## config.mk

```make
export PLATFORM = ihp-sg13g2
export DESIGN_NAME = moore_1101_detector
export DESIGN_NICKNAME = d
export VERILOG_FILES = /design/src/rtl/moore_1101_detector.sv
export SDC_FILE = /design/constraint.sdc
export NUM_CORES = 1
export LEC_CHECK = 0
export BUFFER_PORTS_ARGS = -buffer_cell sg13g2_buf_4
export CAP_MARGIN = 20
export CORE_AREA = 18 18 81 84
export DETAILED_ROUTE_END_ITERATION = 10
export DIE_AREA = 0 0 99 102
export PLACE_DENSITY_LB_ADDON = 0.05
export RECOVER_POWER = 25
export SETUP_SLACK_MARGIN = 0.05
export SLEW_MARGIN = 20
export SYNTH_ARGS = -nofsm -noshare
export SYNTH_HDL_FRONTEND = slang
export SYNTH_SLANG_ARGS = --single-unit
```

## constraint.sdc

```tcl
create_clock -name clk -period 0.9 [get_ports clk]
set_clock_uncertainty 0.2 [all_clocks]
set_input_delay 0.045 -clock clk [delete_from_list [all_inputs] [get_ports clk]]
set_output_delay 0.045 -clock clk [all_outputs]
set_load 0.005 [all_outputs]
```

## src/rtl/moore_1101_detector.sv

```systemverilog
// Moore FSM detecting the serial pattern 1101 with overlap; y flags the match state.
// Current and next state are exposed for debug.
module moore_1101_detector (
  input  logic       clk,
  input  logic       rst,
  input  logic       x,
  output logic       y,
  output logic [2:0] cs,
  output logic [2:0] ns
);

  typedef enum logic [2:0] {
    S0 = 3'b000,
    S1 = 3'b001,
    S2 = 3'b010,
    S3 = 3'b011,
    S4 = 3'b100
  } state_e;

  always_comb begin
    ns = S0;
    case (cs)
      S0:      ns = x ? S1 : S0;
      S1:      ns = x ? S2 : S0;
      S2:      ns = x ? S2 : S3;
      S3:      ns = x ? S4 : S0;
      // Trailing 1 of a match doubles as the "11" prefix of the next one.
      S4:      ns = x ? S2 : S0;
      default: ns = S0;
    endcase
  end

  always_ff @(posedge clk or negedge rst) begin
    if (!rst) begin
      cs <= S0;
    end else begin
      cs <= ns;
    end
  end

  assign y = (cs == S4);

endmodule

```

Word-level counts from Yosys, hierarchy flattened
Cells that the tools add are included.

storage, ports and cells
  register bits = 3
  input bits = 3
  logic and storage cells = 12

cells by class
  equality and inequality tests = 4
  mux-type cells = 5
  reduce and logical (&&, ||, !) cells = 2

operators with widths
  kind                  count
  $pmux W3 S4           1
  $eq A3 B2 Y1 const B  2
  $eq A3 B1 Y1 const B  1
  $eq A3 B3 Y1 const B  1
  $logic_not A3 Y1      1
  $mux W3               1
  $mux W1               2
  $mux W2               1
  $reduce_or A2 Y1      1

Logic depth before layout (Yosys ltp)
Gate-level depths: netlist (run 1).

  depth after elaboration = 3
  depth in mapped cells = 3

Worst setup path before layout (run 1)
No wires, ideal clock.

  path kind = register -> register
  start = register cs[1]
  end = register cs[1]
  setup time = 0.144 ns
  data arrival time = 0.487 ns
  required time = 0.556 ns
  slack = 0.069 ns
  cell stages (with the launch flop) = 4
  path buffers = 0
  period minus slack after synthesis = 0.831 ns
  cell sequence = dfrbpq_1 -> nand3b_1 -> a21o_1 -> o21ai_1

between the ends
  longest elaborated chain between the ends = 3
  elaborated cells on any way between the ends = 7
  classes of those cells = eq/ne: 4; mux: 1; reduce/logical: 2

RTL lines
  what                                                 RTL line  text
  from (decl)                                          8         output logic [2:0] cs,
  from (signal assigned)                               37        cs <= ns;
  $eq A3 B3 Y1 / $eq A3 B1 Y1 (equally long branches)  22        case (cs)
  $reduce_or A2 Y1 (no source line)                    n/a
  $pmux W3 S4 (*)                                      22
  net ns[1]                                            9         output logic [2:0] ns

Mark *: on every way through the listed nets, which the timed path passes. The rest lies on a longest branch.

Final worst setup path (run 1)
  start = register cs[1]
  end = output ns[1]

between the ends
  longest elaborated chain between the ends = 3
  elaborated cells on any way between the ends = 7
  classes of those cells = eq/ne: 4; mux: 1; reduce/logical: 2

RTL lines
  what                                                 RTL line
  $eq A3 B3 Y1 / $eq A3 B1 Y1 (equally long branches)  22
  $reduce_or A2 Y1 (no source line)                    n/a
  $pmux W3 S4 (*)                                      22
  to (decl)                                            9

Mark *: on every way between the ends. The rest lies on a longest branch, timed or not.

==> results of run 1 <==
-- per-stage QoR --
stage	instance area [um^2]	setup slack, ns	std cells
3_5_place_dp	410	-0.00133	27
2_1_floorplan	250	0.0694	14
5_1_grt	495	-0.154	35
3_3_place_gp	410	0.00978	27
6_report	495	-0.0804	35
4_1_cts	501	-0.117	35
-- cell families after synthesis --
kind of cell	after synthesis	synth area share, %
flip-flops	3	58.7
AND/OR/NAND/NOR	6	22.5
XOR/XNOR	1	5.80
buffers and inverters	2	4.35
AO/OA/AOI/OAI	2	8.70
-- area by class of cell --
cell class / instances / area share [%]
Clock buffer: 3 / 5.49
Multi-Input combinational cell: 9 / 20.9
Timing Repair Buffer: 17 / 39.2
Clock inverter: 1 / 1.10
Sequential cell: 3 / 30.8
Inverter: 2 / 2.56
-- final timing paths --
check,start,end,slack [ns],depth (start not counted)
hold / removal,x,cs[0]$_DFF_PN0_,-0.08,3
setup reg to reg,cs[1]$_DFF_PN0_,cs[1]$_DFF_PN0_,0.08,3
setup / recovery,cs[1]$_DFF_PN0_,ns[1],-0.08,4
hold reg to reg,cs[2]$_DFF_PN0_,cs[0]$_DFF_PN0_,0.11,1
min in group asynchronous,rst,cs[2]$_DFF_PN0_,0.29,2
max in group asynchronous,rst,cs[0]$_DFF_PN0_,0.19,2
-- what timing repair did --
item / 4_1_cts / 5_1_grt
endpoints found under the setup margin: 5 / 7
pin swaps: 2 / 4
hold endpoints to repair: 6 / 2
resized for setup: 7 / 1
setup buffers: 3 / 2
-- tightest hold or removal path: stages --
cell and delay (ns):
buf_4 0.06, xnor2_1 0.07, nor3_1 0.04
-- layer usage --
layer / vias to the layer above / wire length (um)
Metal1: 91 / -
Metal2: 65 / 504
Metal3: 0 / 309
Metal4: 0 / 0
Metal5: - / 0
-- cells in the mapped netlist --
| cell | number |
|---|---|
| a21o_1 | 1 |
| dfrbpq_1 | 3 |
| inv_1 | 2 |
| nand2b_1 | 1 |
| nand3_1 | 1 |
| nand3b_1 | 1 |
| nor2_1 | 1 |
| nor3_1 | 2 |
| o21ai_1 | 1 |
| xnor2_1 | 1 |
-- power by group through the flow --
stage	clock [mW]	combinational (mW)	sequential (mW)
floorplan	0	0.0619	0.277
global placement	0	0.244	0.277
detailed placement	0	0.243	0.277
CTS	0.112	0.275	0.283
global route	0.121	0.298	0.286
finish	0.108	0.265	0.281
==> results.py, run 1 <==
metrics = {
    "run_status": {
        "status": "complete, but fails checks",
        "violations": "negative hold slack, negative setup slack",
    },
    "timing": {
        "hold_violations": 3,
        "finalSetupTns_ns": -0.197,
        "worst_slack_ns": -0.0804,
        "fin_hold_ws_ns": -0.0776,
        "slew_viol_final": 0,
        "slew_headroom_pct": 94.8,
        "min_period_ns": 0.980,
        "finalSetupViolations": 4,
        "fin_crit_sh_pct": 109,
        "clock.fmax_ghz": 1.02,
        "drv_fanout": 0,
        "rsz0062_at_grt": "true",
        "tightestPinTransition_ns": 0.130,
    },
    "drt": {
        "first_pass_iters": 2,
        "wl_per_cell_um": 23.2,
        "drc": 0,
        "ant_nets": 0,
        "drt_iter0_drc": 7,
        "wl_um": 813,
        "via_per_inst": 4.46,
        "vias": 156,
    },
    "cells_and_area": {
        "final_common_cell": "buf_4",
        "largest_reg_flops": 3,
        "drive_gt1_share_pct": 54.3,
        "regArea_um2": 152,
        "reg_top3": "cs x3",
        "diodes": 0,
        "fillers": 315,
        "regMostFlops": "cs",
        "multiInputGateArea_um2": 103,
        "post-route-util_pct": 12.4,
        "fin_nets": 39,
        "final_cell_mix": "buf_4 (8), buf_1 (6), buf_2 (5), dfrbpq_2 (3), inv_1 (2)",
        "syn_to_final_growth_pct": 97.8,
    },
    "floorplanning": {
        "dieArea_um2": 10100,
        "die_x_um": 99,
        "rows": 17,
        "start_util_pct": 6.24,
        "coreArea_um2": 4010,
        "die_h_um": 102,
        "boundaryPins": 10,
        "nWellTaps": 0,
    },
    "global_routing": {
        "grt_pass1_vias": 172,
        "metal4_usage_pct": 0,
        "grt_pass1_wl_um": 1220,
        "antenna_found_initial": 0,
        "grt_busiest_layer": "Metal2",
        "metal3_usage_pct": 1.78,
        "grt_use_metal2_pct": 3.48,
        "grt.total_usage_pct": 1.27,
        "grt-ovfl-total": 0,
        "grt_start_max_net_pins": 6,
    },
    "flow_run": {
        "maxCapViolCount": 0,
    },
    "synthesis": {
        "synth_nets": 17,
        "syn_inst": 14,
        "synth_area_leaders": "dfrbpq_1 (59%), nor3_1 (7.2%), xnor2_1 (5.8%)",
        "ys_ff_latch": 3,
        "syn_area_um2": 250,
        "synth_cell_types": 10,
        "syn_area_per_cell_um2": 17.9,
        "synth.largest_area_cell": "dfrbpq_1",
        "ys_seq_area_share_pct": 58.7,
        "synth_top_area_share_pct": 58.7,
        "synth_warnings": 1,
    },
    "power": {
        "p_int_mw": 0.487,
        "p_leak_nw": 220,
        "ir_drop_v": 0.00201,
        "p_switching_mw": 0.167,
        "cellPowerDensity_nw_per_um2": 1320,
        "switching_share_pct": 25.6,
        "report.power.total_mw": 0.654,
        "power_frac_seq_pct": 43.0,
        "p_clk_share_pct": 16.5,
        "power_frac_comb_pct": 40.5,
    },
    "setup_path": {
        "slowest_delay_ns": 0.20,
        "end_kind": "output port",
        "arrival_ns": 0.74,
        "path_buf_inv": 1,
        "crit_path_start_kind": "flop",
        "slowest_stage": "dfrbpq_2",
        "critPathMaxFanout": 5,
        "crit_type": "reg2out",
        "path_cells": "nand3b_1 -> a21o_1 -> o21ai_1 -> buf_4",
        "crit_family": "flip-flops",
        "crit_required_ns": 0.65,
    },
    "clock_tree": {
        "cts_buffers": 3,
        "cts_tree": "built",
        "htree_levels": 1,
        "cts_buffer_depth": 2,
        "postCtsHoldBufs": 1,
        "cts_root_buf": "buf_2",
        "clock-sinks": 3,
        "clk_pin_slew_worst_paths_ns": 0.03,
        "clk_latency_ns": 0.13,
    },
    "place": {
        "hpwl_um": 683,
        "port_buffers": 9,
        "gp_congestion": 0.472,
    },
    "min_path": {
        "holdCritPathClass": "in2reg",
    },
}
(Power assumes the default switching activity.)
==> run 2, diff against run 1 <==
- clock period: 0.9 -> 1.23 ns (I/O delays scaled with it)
==> run 2 against run 1 <==
  * The run ends with negative hold slack unresolved
  * Critical endpoint unchanged
  * Global-route usage is 0.052 points lower
  * Largest power group unchanged
  * Via count is 15% lower
  * Final cell count is 20% lower
  * Highest routed layer unchanged
  * Die area stayed put
  * Critical path depth stayed put
==> results.py, run 2 (synthesis gave the netlist of run 1 again) <==
metrics = {
    "place": {
        "dp_cells": 23,
        "dpl_cell_area_um2": 381,
        "dp_slack_ns": 0.288,
        "hpwl_um": 658,
        "port_buffers": 9,
        "gp_congestion": 0.461,
    },
    "drt": {
        "wl_um": 751,
        "vias": 133,
        "wl_per_cell_um": 26.8,
        "drc": 0,
        "first_pass_iters": 2,
        "drt_iter0_drc": 1,
        "via_per_inst": 4.75,
        "ant_nets": 0,
    },
    "timing": {
        "tightestPinTransition_ns": 0.140,
        "slew_viol_final": 0,
        "worst_slack_ns": 0.166,
        "clock.fmax_ghz": 0.940,
        "min_period_ns": 1.06,
        "hold_violations": 3,
        "finalSetupViolations": 0,
        "fin_hold_ws_ns": -0.0615,
        "slew_headroom_pct": 94.4,
        "rsz0062_at_grt": "false",
        "drv_fanout": 0,
        "fin_crit_sh_pct": 86.5,
        "finalSetupTns_ns": 0,
    },
    "cells_and_area": {
        "multiInputGateArea_um2": 92.5,
        "final_common_cell": "buf_4",
        "largest_reg_flops": 3,
        "diodes": 0,
        "drive_gt1_share_pct": 39.3,
        "final_cell_mix": "buf_4 (8), inv_1 (3), buf_2 (3), dfrbpq_1 (3), nor3_1 (2)",
        "fin_nets": 32,
        "fillers": 318,
        "fin_area_um2": 423,
        "instances_no_fill": 28,
        "regMostFlops": "cs",
        "regArea_um2": 147,
        "reg_top3": "cs x3",
        "syn_to_final_growth_pct": 68.8,
    },
    "setup_path": {
        "slowest_stage": "dfrbpq_1",
        "crit_required_ns": 0.97,
        "crit_path_start_kind": "flop",
        "path_cells": "nand3b_1 -> a21o_1 -> o21ai_1 -> buf_4",
        "crit_type": "reg2out",
        "slowest_delay_ns": 0.23,
        "critPathMaxFanout": 7,
        "path_buf_inv": 1,
        "crit_family": "flip-flops",
        "arrival_ns": 0.80,
        "end_kind": "output port",
    },
    "clock_tree": {
        "cts_root_buf": "buf_2",
        "clk_latency_ns": 0.13,
        "cts_setup_buffers": 0,
        "cts_buffers": 3,
        "clk_pin_slew_worst_paths_ns": 0.03,
        "cts_tree": "built",
        "htree_levels": 1,
        "postCtsHoldBufs": 1,
        "cts_buffer_depth": 2,
        "clock-sinks": 3,
        "cts_resized": 0,
    },
    "floorplanning": {
        "start_util_pct": 6.24,
        "nWellTaps": 0,
        "rows": 17,
        "coreArea_um2": 4010,
        "die_x_um": 99,
        "die_h_um": 102,
        "boundaryPins": 10,
        "dieArea_um2": 10100,
    },
    "flow_run": {
        "maxCapViolCount": 0,
    },
    "global_routing": {
        "grt-ovfl-total": 0,
        "grt_busiest_layer": "Metal2",
        "grt_pass1_wl_um": 1090,
        "antenna_found_initial": 0,
        "grt.total_usage_pct": 1.22,
        "metal3_usage_pct": 1.75,
        "grt_pass1_vias": 149,
        "grt_use_metal2_pct": 3.29,
        "grt_start_max_net_pins": 8,
        "metal4_usage_pct": 0,
    },
    "run_status": {
        "violations": "negative hold slack",
        "status": "complete, but fails checks",
    },
    "power": {
        "cellPowerDensity_nw_per_um2": 1030,
        "p_leak_nw": 223,
        "ir_drop_v": 0.00259,
        "report.power.total_mw": 0.435,
    },
    "min_path": {
        "holdCritPathClass": "in2reg",
    },
}
## run 2: power by group
group,switching [mW],internal [mW]
clock,0.0278,0.0499
sequential,0.0304,0.179
combinational,0.0503,0.0974
## run 2: metrics by stage
| step | util [%] | hold WS, ns |
|---|---|---|
| global placement | 9.50 | 0.0516 |
| floorplan | - | -0.0415 |
| global route | 10.5 | -0.0509 |
| detailed placement | 9.50 | 0.0487 |
| CTS | 10.7 | -0.0635 |
| finish | 10.5 | -0.0615 |
## run 2: path summary, 6_finish.rpt
kind / startpoint / end / slack (ns) / cells after the start
max: cs[1]$_DFF_PN0_ / ns[1] / 0.17 / 4
min: x / cs[2]$_DFF_PN0_ / -0.06 / 3
max reg2reg: cs[1]$_DFF_PN0_ / cs[1]$_DFF_PN0_ / 0.34 / 3
min reg2reg: cs[0]$_DFF_PN0_ / cs[0]$_DFF_PN0_ / 0.14 / 1
max in group asynchronous: rst / cs[0]$_DFF_PN0_ / 0.50 / 2
min in group asynchronous: rst / cs[2]$_DFF_PN0_ / 0.31 / 2
## run 2: final cells by class
type / instances / share of cell area (%)
Clock inverter: 1 / 1.29
Multi-Input combinational cell: 9 / 21.9
Inverter: 2 / 2.58
Clock buffer: 3 / 6.44
Timing Repair Buffer: 10 / 33.0
Sequential cell: 3 / 34.8
## run 2: metal layers
layer	part of all wire [%]	wire length, um	vias to the layer above
Metal1	-	-	76
Metal2	61	459	57
Metal3	39	292	0
Metal4	0	0	0
Metal5	0	0	-
## run 2: worst register-to-register path: stages, from the launching register on
cell and delay [ns]:
dfrbpq_1 0.23, nand3b_1 0.12, a21o_1 0.13, o21ai_1 0.06
==> run 3, diff against run 2 <==
- ABC_AREA: not set -> 1
==> run 3 against run 2 <==
  * The run now ends clean
  * Worst hold slack gained 0.20 ns
  * Sequential cell count is the same
  * Synthesized cell count grew 29%
  * Count of clock-buffer cells in the layout is the same
  * Critical path depth grew 1
  * Via count grew 14%
  * Non-clock buffer count grew 1
  * Highest routed layer unchanged
  * Setup slack lost 0.0049 ns
==> results.py, run 3 <==
metrics = {
    "setup_path": {
        "worst-r2r-cell-count": 3,
        "critPathMaxFanout": 4,
        "crit_type": "in2out",
        "end_kind": "output port",
        "arrival_ns": 0.81,
        "crit_required_ns": 0.97,
        "crit_path_start_kind": "primary input",
    },
    "power": {
        "cellPowerDensity_nw_per_um2": 992,
        "ir_drop_v": 0.00243,
        "p_leak_nw": 222,
    },
    "cells_and_area": {
        "final_common_cell": "buf_4",
        "regMostFlops": "cs",
        "diodes": 0,
        "reg_top3": "cs x3",
        "largest_reg_flops": 3,
        "syn_to_final_growth_pct": 67.5,
        "fin_area_um2": 468,
        "fin_nets": 37,
        "drive_gt1_share_pct": 51.5,
    },
    "clock_tree": {
        "cts_buffers": 3,
        "clk_pin_slew_worst_paths_ns": 0.03,
        "cts_tree": "built",
        "clock-sinks": 3,
        "cts_resized": 0,
        "cts_buffer_depth": 2,
        "clk_latency_ns": 0.13,
        "cts_root_buf": "buf_2",
        "htree_levels": 1,
    },
    "run_status": {
        "status": "complete, no violations",
    },
    "synthesis": {
        "synth.largest_area_cell": "dfrbpq_1",
        "yosys-top-cells-count": "dfrbpq_1 (3), nand2_2 (3), nand3_1 (3)",
        "synth_cell_types": 10,
        "synth_nets": 21,
        "synth-main-ff-cell": "dfrbpq_1",
        "syn_area_per_cell_um2": 15.5,
        "synth.area.mux_share_pct": 0,
        "ys_ff_latch": 3,
        "synth_warnings": 1,
        "syn_area_um2": 279,
        "synth_area_leaders": "dfrbpq_1 (53%), nand2_2 (12%), nand3_1 (9.7%)",
        "synth_top_area_share_pct": 52.6,
        "synthXorXnorAreaFrac_pct": 0,
        "syn_inst": 18,
        "ys_seq_area_share_pct": 52.6,
        "synthSimpleGateAreaFrac_pct": 33.8,
        "synth_comb_area_leader": "simple AND/OR/NAND/NOR gates",
        "synth-compound-area-share_pct": 3.25,
    },
    "drt": {
        "routed-wl-metal4_um": 0,
        "drc": 0,
        "ant_nets": 0,
        "vias": 151,
        "metal2_length_um": 355,
        "wl_per_cell_um": 22.9,
        "wl_um": 755,
        "first_pass_iters": 2,
        "drt_iter0_drc": 26,
        "via_per_inst": 4.58,
        "wl_metal3_um": 399,
    },
    "floorplanning": {
        "rows": 17,
        "dieArea_um2": 10100,
        "coreArea_um2": 4010,
        "start_util_pct": 6.97,
        "die_x_um": 99,
        "nWellTaps": 0,
        "die_h_um": 102,
        "boundaryPins": 10,
    },
    "timing": {
        "min_period_ns": 1.07,
        "slew_headroom_pct": 94.8,
        "finalSetupTns_ns": 0,
        "tightestPinTransition_ns": 0.130,
        "fin_crit_sh_pct": 86.9,
        "hold_violations": 0,
        "clock.fmax_ghz": 0.936,
        "rsz0062_at_grt": "false",
        "slew_viol_final": 0,
        "drv_fanout": 0,
        "finalSetupViolations": 0,
    },
    "global_routing": {
        "grt_pass1_vias": 178,
        "grt_pass1_wl_um": 1250,
        "grt_start_max_net_pins": 6,
        "grt.total_usage_pct": 1.28,
        "grt-ovfl-total": 0,
        "antenna_found_initial": 0,
    },
    "place": {
        "port_buffers": 9,
        "gp_congestion": 0.465,
        "hpwl_um": 677,
        "dpl_cell_area_um2": 410,
    },
    "min_path": {
        "holdCritPathClass": "reg2reg",
        "hold_depth": 2,
    },
    "flow_run": {
        "maxCapViolCount": 0,
    },
}
==> run 3: critical path: stages <==
cell and delay (ns):
dlygate4sd3_1 0.35, buf_4 0.10, nand2_1 0.05, nor3_1 0.12
buf_4 0.13
==> run 3: layout make-up <==
cell class | instances | area, um^2
inverter | 4 | 29.0
multi-input combinational | 11 | 103
clock inverter | 1 | 5.44
timing repair buffer | 11 | 156
sequential | 3 | 147
fill | 313 | 3540
clock buffer | 3 | 27.2
==> run 3: report_power, final <==
| part | total [mW] | switching [mW] | internal [mW] |
|---|---|---|---|
| combinational | 0.175 | 0.0716 | 0.103 |
| clock | 0.0803 | 0.0301 | 0.0499 |
| sequential | 0.209 | 0.0287 | 0.181 |
==> run 3: metrics by stage <==
| stage | hold slack [ns] | power, mW | cells | utilization, % | worst slack, ns |
|---|---|---|---|---|---|
| 5_1_grt | 0.161 | 0.506 | 33 | 11.7 | 0.0869 |
| 3_5_place_dp | 0.0488 | 0.390 | 27 | 10.2 | 0.335 |
| 3_3_place_gp | 0.0482 | 0.395 | 27 | 10.2 | 0.334 |
| 2_1_floorplan | -0.0415 | 0.272 | 18 | - | 0.440 |
| 6_report | 0.134 | 0.464 | 33 | 11.7 | 0.161 |
| 4_1_cts | 0.138 | 0.475 | 33 | 11.9 | 0.145 |
==> run 3: timing repair <==
item | in CTS | in global routing
hold buffers | 2 | 0
endpoints found under the hold margin | 6 | 0
setup buffers | 0 | 0
==> run 3: routing by layer <==
layer / global-route usage, % / share of wire (%) / vias to the layer above
Metal2: 2.77 / 47 / 62
Metal4: 0 / 0 / 0
Metal3: 2.38 / 53 / 0
Metal1: - / - / 89
Metal5: 0 / 0 / -
==> run 3: worst paths after layout <==
check                                   to  slack [ns]            start
max                                  ns[2]        0.16                x
min                        cs[2]$_DFF_PN0_        0.13  cs[1]$_DFF_PN0_
max reg2reg                cs[0]$_DFF_PN0_        0.37  cs[2]$_DFF_PN0_
min reg2reg                cs[2]$_DFF_PN0_        0.13  cs[1]$_DFF_PN0_
max in group asynchronous  cs[1]$_DFF_PN0_        0.50              rst
min in group asynchronous  cs[0]$_DFF_PN0_        0.31              rst
==> run 3: cells by family after synthesis <==
logic type             Yosys count
flip-flops                       3
buffers and inverters            4
AO/OA/AOI/OAI                    1
AND/OR/NAND/NOR                 10
